File: src/rtl/ball_layer_compositor_if.sv
// Pixel-side bundle between the sprite bitmaps / pixel counters and the layer compositor.
interface ball_layer_compositor_if #(
  parameter int unsigned NUM_LAYERS = 4
) ();
  logic                    startOfFrame;
  logic [10:0]             pixelX;
  logic [10:0]             pixelY;
  logic [NUM_LAYERS-1:0]   layerDR;
  logic [8*NUM_LAYERS-1:0] layerRGB;
  logic [7:0]              backgroundRGB;
  logic [7:0]              RGBOut;
  logic                    frameValid;
  logic                    ropeHitBall;
  logic                    ballHitPlayer;
  logic [7:0]              hitCount;
  logic [10:0]             hitX;
  logic [10:0]             hitY;

  modport master (
    output startOfFrame, pixelX, pixelY, layerDR, layerRGB, backgroundRGB,
    input  RGBOut, frameValid, ropeHitBall, ballHitPlayer, hitCount, hitX, hitY
  );

  modport slave (
    input  startOfFrame, pixelX, pixelY, layerDR, layerRGB, backgroundRGB,
    output RGBOut, frameValid, ropeHitBall, ballHitPlayer, hitCount, hitX, hitY
  );
endinterface

File: src/rtl/ball_layer_compositor.sv
// Priority compositor for sprite layers plus per-frame rope/ball/player overlap reporting.
// Define BALL_COMPOSITOR_HIT_COORD_EN to capture the first-overlap coordinate on hitX/hitY.
module ball_layer_compositor #(
  parameter int unsigned NUM_LAYERS           = 4,
  parameter int unsigned BALL_LAYER           = 1,
  parameter int unsigned ROPE_LAYER           = 0,
  parameter int unsigned PLAYER_LAYER         = 2,
  parameter logic [7:0]  TRANSPARENT_ENCODING = 8'hFF
) (
  input logic                     clk,
  input logic                     reset,
  ball_layer_compositor_if.slave  bus
);

  localparam logic StIdle = 1'b0;
  localparam logic StRun  = 1'b1;

  logic [NUM_LAYERS-1:0] eff_dr;
  logic [7:0]            rgb_d, rgb_q;
  logic                  rope_ev, player_ev, any_ev;

  logic       state_d, state_q;
  logic       frame_valid_d, frame_valid_q;
  logic       rope_hit_d, rope_hit_q;
  logic       player_hit_d, player_hit_q;
  logic [7:0] hit_count_d, hit_count_q;
  logic       acc_rope_d, acc_rope_q;
  logic       acc_player_d, acc_player_q;
  logic [7:0] acc_count_d, acc_count_q;

  // A transparent colour counts as "not drawing" for both compositing and overlaps.
  always_comb begin
    eff_dr = '0;
    for (int i = 0; i < int'(NUM_LAYERS); i++) begin
      eff_dr[i] = bus.layerDR[i] && (bus.layerRGB[8*i +: 8] != TRANSPARENT_ENCODING);
    end
  end

  // Walk from the lowest priority upward so the lowest drawing index wins.
  always_comb begin
    rgb_d = bus.backgroundRGB;
    for (int i = int'(NUM_LAYERS) - 1; i >= 0; i--) begin
      if (eff_dr[i]) rgb_d = bus.layerRGB[8*i +: 8];
    end
  end

  assign rope_ev   = eff_dr[ROPE_LAYER] & eff_dr[BALL_LAYER];
  assign player_ev = eff_dr[BALL_LAYER] & eff_dr[PLAYER_LAYER];
  assign any_ev    = rope_ev | player_ev;

  always_comb begin
    state_d       = state_q;
    frame_valid_d = 1'b0;
    rope_hit_d    = rope_hit_q;
    player_hit_d  = player_hit_q;
    hit_count_d   = hit_count_q;
    acc_rope_d    = acc_rope_q;
    acc_player_d  = acc_player_q;
    acc_count_d   = acc_count_q;
    if (bus.startOfFrame) begin
      state_d = StRun;
      if (state_q == StRun) begin
        frame_valid_d = 1'b1;
        rope_hit_d    = acc_rope_q;
        player_hit_d  = acc_player_q;
        hit_count_d   = acc_count_q;
      end
      // The startOfFrame pixel already belongs to the new frame.
      acc_rope_d   = rope_ev;
      acc_player_d = player_ev;
      acc_count_d  = any_ev ? 8'd1 : 8'd0;
    end else if (state_q == StRun) begin
      acc_rope_d   = acc_rope_q | rope_ev;
      acc_player_d = acc_player_q | player_ev;
      if (any_ev && (acc_count_q != 8'hFF)) acc_count_d = acc_count_q + 8'd1;
    end
  end

  always_ff @(posedge clk or posedge reset) begin
    if (reset) begin
      rgb_q         <= 8'h00;
      state_q       <= StIdle;
      frame_valid_q <= 1'b0;
      rope_hit_q    <= 1'b0;
      player_hit_q  <= 1'b0;
      hit_count_q   <= 8'h00;
      acc_rope_q    <= 1'b0;
      acc_player_q  <= 1'b0;
      acc_count_q   <= 8'h00;
    end else begin
      rgb_q         <= rgb_d;
      state_q       <= state_d;
      frame_valid_q <= frame_valid_d;
      rope_hit_q    <= rope_hit_d;
      player_hit_q  <= player_hit_d;
      hit_count_q   <= hit_count_d;
      acc_rope_q    <= acc_rope_d;
      acc_player_q  <= acc_player_d;
      acc_count_q   <= acc_count_d;
    end
  end

  assign bus.RGBOut        = rgb_q;
  assign bus.frameValid    = frame_valid_q;
  assign bus.ropeHitBall   = rope_hit_q;
  assign bus.ballHitPlayer = player_hit_q;
  assign bus.hitCount      = hit_count_q;

`ifdef BALL_COMPOSITOR_HIT_COORD_EN
  logic        first_seen_d, first_seen_q;
  logic [10:0] first_x_d, first_x_q, first_y_d, first_y_q;
  logic [10:0] hit_x_d, hit_x_q, hit_y_d, hit_y_q;

  // Coordinates stay zero for a frame with no overlap, so publishing needs no extra muxing.
  always_comb begin
    first_seen_d = first_seen_q;
    first_x_d    = first_x_q;
    first_y_d    = first_y_q;
    hit_x_d      = hit_x_q;
    hit_y_d      = hit_y_q;
    if (bus.startOfFrame) begin
      if (state_q == StRun) begin
        hit_x_d = first_x_q;
        hit_y_d = first_y_q;
      end
      first_seen_d = any_ev;
      first_x_d    = any_ev ? bus.pixelX : 11'd0;
      first_y_d    = any_ev ? bus.pixelY : 11'd0;
    end else if ((state_q == StRun) && any_ev && !first_seen_q) begin
      first_seen_d = 1'b1;
      first_x_d    = bus.pixelX;
      first_y_d    = bus.pixelY;
    end
  end

  always_ff @(posedge clk or posedge reset) begin
    if (reset) begin
      first_seen_q <= 1'b0;
      first_x_q    <= 11'd0;
      first_y_q    <= 11'd0;
      hit_x_q      <= 11'd0;
      hit_y_q      <= 11'd0;
    end else begin
      first_seen_q <= first_seen_d;
      first_x_q    <= first_x_d;
      first_y_q    <= first_y_d;
      hit_x_q      <= hit_x_d;
      hit_y_q      <= hit_y_d;
    end
  end

  assign bus.hitX = hit_x_q;
  assign bus.hitY = hit_y_q;
`else
  logic unused_coord;
  assign unused_coord = ^{bus.pixelX, bus.pixelY};
  assign bus.hitX     = 11'd0;
  assign bus.hitY     = 11'd0;
`endif

endmodule

File: src/flat_wrapper.sv
// flat-port wrapper written by rule: the top's interface ports become plain ports
module ball_layer_compositor_flat 
#(
  parameter int unsigned NUM_LAYERS           = 4,
  parameter int unsigned BALL_LAYER           = 1,
  parameter int unsigned ROPE_LAYER           = 0,
  parameter int unsigned PLAYER_LAYER         = 2,
  parameter logic [7:0]  TRANSPARENT_ENCODING = 8'hFF
)
  (clk, reset, bus_startOfFrame, bus_pixelX, bus_pixelY, bus_layerDR, bus_layerRGB, bus_backgroundRGB, bus_RGBOut, bus_frameValid, bus_ropeHitBall, bus_ballHitPlayer, bus_hitCount, bus_hitX, bus_hitY);
  ball_layer_compositor_if #(.NUM_LAYERS(NUM_LAYERS)) bus_i ();
  input logic clk;
  input logic reset;
  input wire logic [$bits(bus_i.startOfFrame)-1:0] bus_startOfFrame;
  input wire logic [$bits(bus_i.pixelX)-1:0] bus_pixelX;
  input wire logic [$bits(bus_i.pixelY)-1:0] bus_pixelY;
  input wire logic [$bits(bus_i.layerDR)-1:0] bus_layerDR;
  input wire logic [$bits(bus_i.layerRGB)-1:0] bus_layerRGB;
  input wire logic [$bits(bus_i.backgroundRGB)-1:0] bus_backgroundRGB;
  output wire logic [$bits(bus_i.RGBOut)-1:0] bus_RGBOut;
  output wire logic [$bits(bus_i.frameValid)-1:0] bus_frameValid;
  output wire logic [$bits(bus_i.ropeHitBall)-1:0] bus_ropeHitBall;
  output wire logic [$bits(bus_i.ballHitPlayer)-1:0] bus_ballHitPlayer;
  output wire logic [$bits(bus_i.hitCount)-1:0] bus_hitCount;
  output wire logic [$bits(bus_i.hitX)-1:0] bus_hitX;
  output wire logic [$bits(bus_i.hitY)-1:0] bus_hitY;
  assign bus_i.startOfFrame = bus_startOfFrame;
  assign bus_i.pixelX = bus_pixelX;
  assign bus_i.pixelY = bus_pixelY;
  assign bus_i.layerDR = bus_layerDR;
  assign bus_i.layerRGB = bus_layerRGB;
  assign bus_i.backgroundRGB = bus_backgroundRGB;
  assign bus_RGBOut = bus_i.RGBOut;
  assign bus_frameValid = bus_i.frameValid;
  assign bus_ropeHitBall = bus_i.ropeHitBall;
  assign bus_ballHitPlayer = bus_i.ballHitPlayer;
  assign bus_hitCount = bus_i.hitCount;
  assign bus_hitX = bus_i.hitX;
  assign bus_hitY = bus_i.hitY;
  ball_layer_compositor #(.NUM_LAYERS(NUM_LAYERS), .BALL_LAYER(BALL_LAYER), .ROPE_LAYER(ROPE_LAYER), .PLAYER_LAYER(PLAYER_LAYER), .TRANSPARENT_ENCODING(TRANSPARENT_ENCODING)) u_core (.clk(clk), .reset(reset), .bus(bus_i));
endmodule
File: config.mk
export PLATFORM = ihp-sg13g2
export DESIGN_NAME = ball_layer_compositor_flat
export DESIGN_NICKNAME = d
export VERILOG_FILES = /design/src/rtl/ball_layer_compositor_if.sv /design/src/rtl/ball_layer_compositor.sv /design/src/flat_wrapper.sv
export SDC_FILE = /design/constraint.sdc
export NUM_CORES = 1
export LEC_CHECK = 0
export BUFFER_PORTS_ARGS = -buffer_cell sg13g2_buf_2
export CORE_UTILIZATION = 45
export DETAILED_ROUTE_END_ITERATION = 16
export GPL_TIMING_DRIVEN = 0
export PLACE_DENSITY_LB_ADDON = 0.2
export RECOVER_POWER = 100
export SYNTH_ARGS = -nofsm -noshare
export SYNTH_HDL_FRONTEND = slang
export SYNTH_SLANG_ARGS = --single-unit
File: constraint.sdc
create_clock -name clk -period 1.25 [get_ports clk]
set_input_delay 0.1875 -clock clk [delete_from_list [all_inputs] [get_ports clk]]
set_output_delay 0.1875 -clock clk [all_outputs]
set_load 0.01 [all_outputs]
# Word-level counts from Yosys, hierarchy flattened
# Cells that the tools add are included.
[word_totals]
ff_bits = 30
latch_bits = 0
mem_bits_rw = 0
romBits = 0
in_bits = 69
out_inout_bits = 41
memories = 0
[classes]
n_addsub = 1
n_mul = 0
div_mod_pow = 0
magnitude_cmp = 0
eq_ne = 5
shifts = 0
mux = 14
bitwise_logic = 5
reduce_logical = 9
[op_table]
columns = ["op", "count"]
rows = [
  ["$mux 8", 7],
  ["$ne 8x8->1 const B", 5],
  ["$add 8x1->8 const B", 1],
  ["$mux 1", 7],
  ["$logic_and 1x1->1", 5],
  ["$reduce_and 2->1", 2],
  ["$reduce_bool 2->1", 2],
  ["$or 1x1->1", 3],
  ["$and 1x1->1", 2],
]

# Logic depth before layout (Yosys ltp)
# Gate-level depths: netlist (run 1).
[logic_depth]
depth_word = 8
depth_mapped = 6

# Worst setup path after synthesis (run 1)
# OpenSTA, ideal clock, no wires.
[synth_path]
path_kind = "input to register"
start = "input bus_layerRGB[11]"
end = "register u_core.rgb_q[0] (netlist: u_core.bus.RGBOut[0])"
setup_time_ns = 0.127
arrival_ns = 0.892
required_ns = 1.123
setup_slack_ns = 0.230
cell_stages = 6
n_path_buf = 1
cell_sequence = "nand4_1 > o21ai_1 > buf_8 > nand2_1 > a21o_1 > o21ai_1"
[synth_between]
elab_chain_cells = 4
[synth_lines]
columns = ["item", "line", "source"]
rows = [
  ["start, declared", "flat_wrapper.sv:18", "input wire logic [$bits(bus_i.layerRGB)-1:0] bus_layerRGB;"],
  ["$ne 8x8->1", "ball_layer_compositor.sv:35", "eff_dr[i] = bus.layerDR[i] && (bus.layerRGB[8*i +: 8] != TRANSPARENT_ENCODING);"],
  ["$logic_and 1x1->1", "ball_layer_compositor.sv:35", ""],
  ["$mux 8 (2 in a row)", "ball_layer_compositor.sv:43", "if (eff_dr[i]) rgb_d = bus.layerRGB[8*i +: 8];"],
  ["via u_core.rgb_d[0]", "ball_layer_compositor.sv:19", "logic [7:0] rgb_d, rgb_q;"],
  ["end signal, assigned", "ball_layer_compositor.sv:91", "rgb_q <= rgb_d;"],
  ["end, declared", "ball_layer_compositor.sv:19", ""],
]
# The timed path passes the listed nets, and every way through them passes these cells.
# A chain may end at the register's enable or synchronous reset.

# Final worst setup path (run 1)
[layout_path]
start = "register u_core.acc_count_q[1]"
end = "register u_core.acc_count_q[1]"
[layout_between]
elab_chain_cells = 4
word_cells_on_any_way = 8
cone_classes = "add/sub (1); eq/ne (1); mux (3); reduce/logical (3)"
[layout_lines]
columns = ["item", "line", "source"]
rows = [
  ["start, declared", "ball_layer_compositor.sv:29", "logic [7:0] acc_count_d, acc_count_q;"],
  ["start signal, assigned", "ball_layer_compositor.sv:99", "acc_count_q <= acc_count_d;"],
  ["$add 8x1->8 or $ne 8x8->1 (tied branches)", "ball_layer_compositor.sv:75", "if (any_ev && (acc_count_q != 8'hFF)) acc_count_d = acc_count_q + 8'd1;"],
  ["$mux 8 or $logic_and 1x1->1 (tied branches)", "ball_layer_compositor.sv:75", ""],
  ["$mux 8 or $reduce_bool 2->1 (tied branches)", "n/a", ""],
  ["$mux 8 or $reduce_and 2->1 (tied branches)", "n/a", ""],
]
# Parallel ways exist; a longest one is shown, timed or not. The select of a mux whose other input is x is not followed.

==> results.yml, run 1 <==
route:
  ant_nets: 0
  wirelength_um: 7550
  vias_per_cell: 5.44
  drc: 0
  wl_metal3_um: 3400
  drt-metal2-wl_um: 4060
  routedWlPerCell_um: 22.4
  wl_metal4_um: 93
  first_iter_violations: 76
  vias: 1834
  firstDrtPassIters: 4
synthesis:
  synth_xor_area_share_pct: 0
  ys_seq_elements: 30
  synth_area_sq_um: 3370
  synth-seq-area-share_pct: 43.6
  syn_inst: 228
  yosysWarnings: 1
  synth_comb_area_leader: "simple AND/OR/NAND/NOR gates"
  synth_compound_area_share_pct: 14.4
  synthMuxAreaShare_pct: 9.16
  syn_avg_cell_area_sq_um: 14.8
  synth-main-ff-cell: "dfrbpq_1"
  synth-simple-area-share_pct: 22.7
  synth.distinct_cells: 22
cts:
  tritoncts: "done"
  clk_path_buf_depth: 2
  htree_levels: 3
  root_buffer: "buf_4"
  cts_sinks: 30
  clock_latency_ns: 0.21
  cts.clk_slew.worst_paths_ns: 0.04
  cts_buffers: 9
sta:
  drv_slew: 0
  worstMarginPinSlew_ns: 0.251
  fin_ws_ns: 0.109
  finClkSkew_ns: 0.00188
  hold_viol_final: 0
  period_share_pct: 91.3
  relSlewSlack_pct: 90.0
  rsz0062_at_grt: "false"
  setup_violations: 0
  max_freq_ghz: 0.876
  drv_fanout: 0
  period_needed_ns: 1.14
cells_and_area:
  fin_util_pct: 60.1
  diodes: 0
  final_cell_mix: "buf_1, buf_2, dfrbpq_1"
  fin_cells: 337
  mostFrequentLayoutCell: "buf_1"
  final_area_sq_um: 4290
  area_growth_pct: 27.5
  fin_nets: 406
  drive_gt1_share_pct: 16.3
grt:
  grt_pass1_vias: 1964
  grt_pass1_wl_um: 12000
  grt_remaining_overflow: 0
  grt_max_degree: 9
  track_usage_pct: 7.52
  antenna_found_initial: 0
critical_path:
  cpPeakStageDelay_ns: 0.22
  ff2ff_path_depth: 5
  startpoint_type: "flip-flop"
  path_delay_family: "simple AND/OR/NAND/NOR gates"
  crit_fanout: 5
  critical_path_cell_count: 5
  reg2reg_from: "u_core.acc_count_q[1]$_DFFE_PP0P_"
  cp_cell_sequence: "nand3_1, nor3_1, nand2b_1, nor4_1, mux2_1"
  critPathKind: "flip-flop to flip-flop"
  required_ns: 1.35
  crit_arrival_ns: 1.24
  endpoint_kind: "flip-flop"
  cp-startpoint: "u_core.acc_count_q[1]$_DFFE_PP0P_"
  slowest_stage: "nor3_1"
  path_buf_inv: 0
place:
  dp_cells: 325
  gp_routability_congestion: 0.594
  dp_slack_ns: -0.220
  portBuffers: 63
  dp_hpwl_um: 6370
  placed_area_sq_um: 4190
floorplanning:
  coreArea_sq_um: 7150
  die_h_um: 122
  ioPinCount: 110
  start_util_pct: 47.1
  dieWidth_um: 122
  fp.dieArea_sq_um: 14800
  tapCellCount: 0
  row_count: 22
job:
  maxCapViolCount: 0
power_and_ir_drop:
  p_per_area_nw_per_um2: 496
  ir_worst_vdd_mv: 2.30
  p_leak_nw: 198
  total_power_w: 0.00213
run_status:
  outcome: "finished, final reports clean"
hold_path:
  hold_depth: 3
  holdCritPathClass: "primary input to flip-flop"
  min-delay-start: "bus_layerRGB[14]"
-- metal layers --
metal / up-vias / part of all wire (%) / global-route usage, %
Metal5: - / 0 / 0
Metal4: 0 / 1.2 / 0
Metal3: 31 / 45 / 12.2
Metal2: 803 / 54 / 18.7
Metal1: 1000 / - / -
-- path summary, 6_finish.rpt --
path	to	slack, ns
max reg2reg	u_core.acc_count_q[1]$_DFFE_PP0P_	0.11
max in group asynchronous	u_core.bus.frameValid$_DFF_PP0_	0.51
max	u_core.acc_count_q[1]$_DFFE_PP0P_	0.11
min in group asynchronous	u_core.bus.RGBOut[3]$_DFF_PP0_	0.44
min	u_core.bus.RGBOut[6]$_DFF_PP0_	0.19
min reg2reg	u_core.bus.hitCount[6]$_DFFE_PP0P_	0.28
-- layout make-up --
class,count,area [sq um]
Buffer,31,245
Clock buffer,9,131
Clock inverter,2,10.9
Fill cell,404,2850
Inverter,15,81.6
Multi-Input combinational cell,151,1560
Sequential cell,30,1470
Tie cell,22,160
Timing Repair Buffer,77,637
-- cell usage after synthesis (3+ instances only) --
library cell / count / area share, %
dfrbpq_1: 30 / 44
a21o_1: 5 / 1.9
nand3_1: 13 / 3.5
buf_1: 26 / 5.6
nand4_1: 11 / 3.6
buf_2: 4 / 1.1
and4_1: 3 / 1.3
a21oi_1: 17 / 4.6
inv_1: 15 / 2.4
nand2b_1: 10 / 2.7
mux2_1: 17 / 9.2
o21ai_1: 28 / 7.5
nor3_1: 6 / 1.6
nor2_1: 11 / 2.4
nand2_1: 10 / 2.2
nor4_1: 6 / 1.9
nor2b_1: 11 / 3.0
-- sequential cells by signal (all words and copies together) (netlist names) --
signal / count
u_core.acc_count_q: 8
u_core.bus.RGBOut: 8
u_core.acc_rope_q: 1
u_core.bus.ballHitPlayer: 1
u_core.acc_player_q: 1
u_core.bus.frameValid: 1
u_core.state_q: 1
u_core.bus.ropeHitBall: 1
u_core.bus.hitCount: 8
-- tightest hold or removal path, delay by kind of cell --
family	cells	cell delay [ns]
AOI/OAI and AO/OA	2	0.12
buffers and inverters	1	0.06
-- per-stage QoR --
| step | hold WS, ns | TNS (ns) |
|---|---|---|
| after floorplan | 0.268 | 0 |
| after global placement | 0.273 | -0.133 |
| after detailed placement | 0.276 | -1.45 |
| after CTS | 0.183 | 0 |
| after global routing | 0.183 | 0 |
| final | 0.195 | 0 |
-- what timing repair did --
| action | in CTS | in global routing |
|---|---|---|
| hold buffers | 0 | 0 |
| endpoints found under the setup margin | 0 | 5 |
| resized for setup | 0 | 0 |
| setup buffers | 0 | 1 |
-- report_power, final --
group	internal (W)	switching, W
Combinational	0.000131	0.000159
Sequential	0.00135	0.0000140
Clock	0.000267	0.000211
-- kinds of logic (layout without fill, tap and decap cells) --
logic type,after synthesis,count (layout)
simple gates,83,83
compound gates,51,51
buf+inv,46,134
flops,30,30
mux,17,17
other cells,1,22
(Power assumes the default switching activity.)
==> inputs of run 2 (changes only) <==
--- a/config.mk
+++ b/config.mk
@@ -7,10 +7,11 @@
 export LEC_CHECK = 0
 export BUFFER_PORTS_ARGS = -buffer_cell sg13g2_buf_2
 export CORE_UTILIZATION = 45
+export CTS_BUF_LIST = sg13g2_buf_4
 export DETAILED_ROUTE_END_ITERATION = 16
 export GPL_TIMING_DRIVEN = 0
 export PLACE_DENSITY_LB_ADDON = 0.2
-export RECOVER_POWER = 100
+export RECOVER_POWER = 25
 export SYNTH_ARGS = -nofsm -noshare
 export SYNTH_HDL_FRONTEND = slang
 export SYNTH_SLANG_ARGS = --single-unit
==> results.yml, run 2 (synthesis results as in run 1) <==
run_status:
  outcome: "finished, final reports clean"
place:
  gp_routability_congestion: 0.594
  portBuffers: 63
  dp_hpwl_um: 6370
  placed_area_sq_um: 4190
  dp_slack_ns: -0.220
cells_and_area:
  area_growth_pct: 28.5
  fin_nets: 406
  mostFrequentLayoutCell: "buf_2"
  final_area_sq_um: 4330
  diodes: 0
  drive_gt1_share_pct: 21.7
  final_cell_mix: "buf_2, buf_1, dfrbpq_1"
floorplanning:
  start_util_pct: 47.1
  tapCellCount: 0
  fp.dieArea_sq_um: 14800
  dieWidth_um: 122
  die_h_um: 122
  ioPinCount: 110
  row_count: 22
  coreArea_sq_um: 7150
sta:
  relSlewSlack_pct: 89.9
  fin_hold_ws_ns: 0.195
  tns_ns: 0
  drv_fanout: 0
  period_share_pct: 91.0
  setup_violations: 0
  fin_ws_ns: 0.113
  period_needed_ns: 1.14
  worstMarginPinSlew_ns: 0.254
  max_freq_ghz: 0.879
  finClkSkew_ns: 0.00220
  drv_slew: 0
  hold_viol_final: 0
  rsz0062_at_grt: "false"
cts:
  htree_levels: 3
  cts_resized: 0
  cts_sinks: 30
  cts_buffers: 9
  tritoncts: "done"
  cts.clk_slew.worst_paths_ns: 0.04
  root_buffer: "buf_4"
  clk_path_buf_depth: 2
  clock_latency_ns: 0.21
grt:
  grt_pass1_wl_um: 12000
  grt_remaining_overflow: 0
  grt_max_degree: 9
  antenna_found_initial: 0
  track_usage_pct: 7.52
  grt_pass1_vias: 1964
route:
  routedWlPerCell_um: 22.5
  wirelength_um: 7570
  ant_nets: 0
  first_iter_violations: 90
  firstDrtPassIters: 4
  drc: 0
  vias_per_cell: 5.38
  vias: 1813
power_and_ir_drop:
  p_per_area_nw_per_um2: 494
  ir_worst_vdd_mv: 2.79
  p_leak_nw: 196
job:
  maxCapViolCount: 0
critical_path:
  cp-startpoint: "u_core.acc_count_q[1]$_DFFE_PP0P_"
  startpoint_type: "flip-flop"
  reg2reg_from: "u_core.acc_count_q[1]$_DFFE_PP0P_"
  crit_arrival_ns: 1.23
  endpoint_kind: "flip-flop"
  ff2ff_path_depth: 5
  required_ns: 1.35
  crit_fanout: 5
  critPathKind: "flip-flop to flip-flop"
hold_path:
  hold_depth: 3
  min-delay-start: "bus_layerRGB[14]"
  holdCritPathClass: "primary input to flip-flop"
-- run 2: power by group --
part / switching, W / internal, W
Sequential: 0.0000144 / 0.00135
Clock: 0.000211 / 0.000267
Combinational: 0.000160 / 0.000139
Total: 0.000385 / 0.00175
-- run 2: area by class of cell --
class	instances	area, sq um
Buffer	31	249
Clock buffer	9	131
Clock inverter	2	10.9
Fill cell	404	2820
Inverter	15	81.6
Multi-Input combinational cell	151	1560
Sequential cell	30	1470
Tie cell	22	160
Timing Repair Buffer	77	666
-- run 2: routing by layer --
metal	part of all wire (%)	global-route usage (%)	vias up	wire [um]
Metal1	-	-	1000	-
Metal2	54	18.7	784	4060
Metal3	45	12.2	29	3410
Metal4	1.5	0	0	110
Metal5	0	0	-	0
-- run 2: final timing paths --
kind	to	slack [ns]
worst max-delay path	u_core.acc_count_q[1]$_DFFE_PP0P_	0.11
worst min-delay path	u_core.bus.RGBOut[6]$_DFF_PP0_	0.19
worst max register to register	u_core.acc_count_q[1]$_DFFE_PP0P_	0.11
worst min register to register	u_core.bus.hitCount[6]$_DFFE_PP0P_	0.28
max in group asynchronous	u_core.bus.frameValid$_DFF_PP0_	0.51
min in group asynchronous	u_core.bus.RGBOut[3]$_DFF_PP0_	0.44
-- run 2: stage by stage --
stage                     utilization [%]  total power, W  instances
after floorplan                         -         0.00153        249
after global placement               57.3         0.00166        312
after detailed placement             58.6         0.00167        325
after CTS                            60.6         0.00215        336
after global routing                 60.6         0.00223        337
final                                60.6         0.00214        337
-- run 2: critical path: stages, from the launching register on --
cell	delay, ns
dfrbpq_1	0.21
nand3_1	0.20
nor3_1	0.21
nand2b_1	0.16
nor4_1	0.08
mux2_1	0.15
-- run 2: what timing repair did --
action / CTS / global route
setup buffers: 0 / 1
hold buffers: 0 / 0
endpoints found under the setup margin: 0 / 5
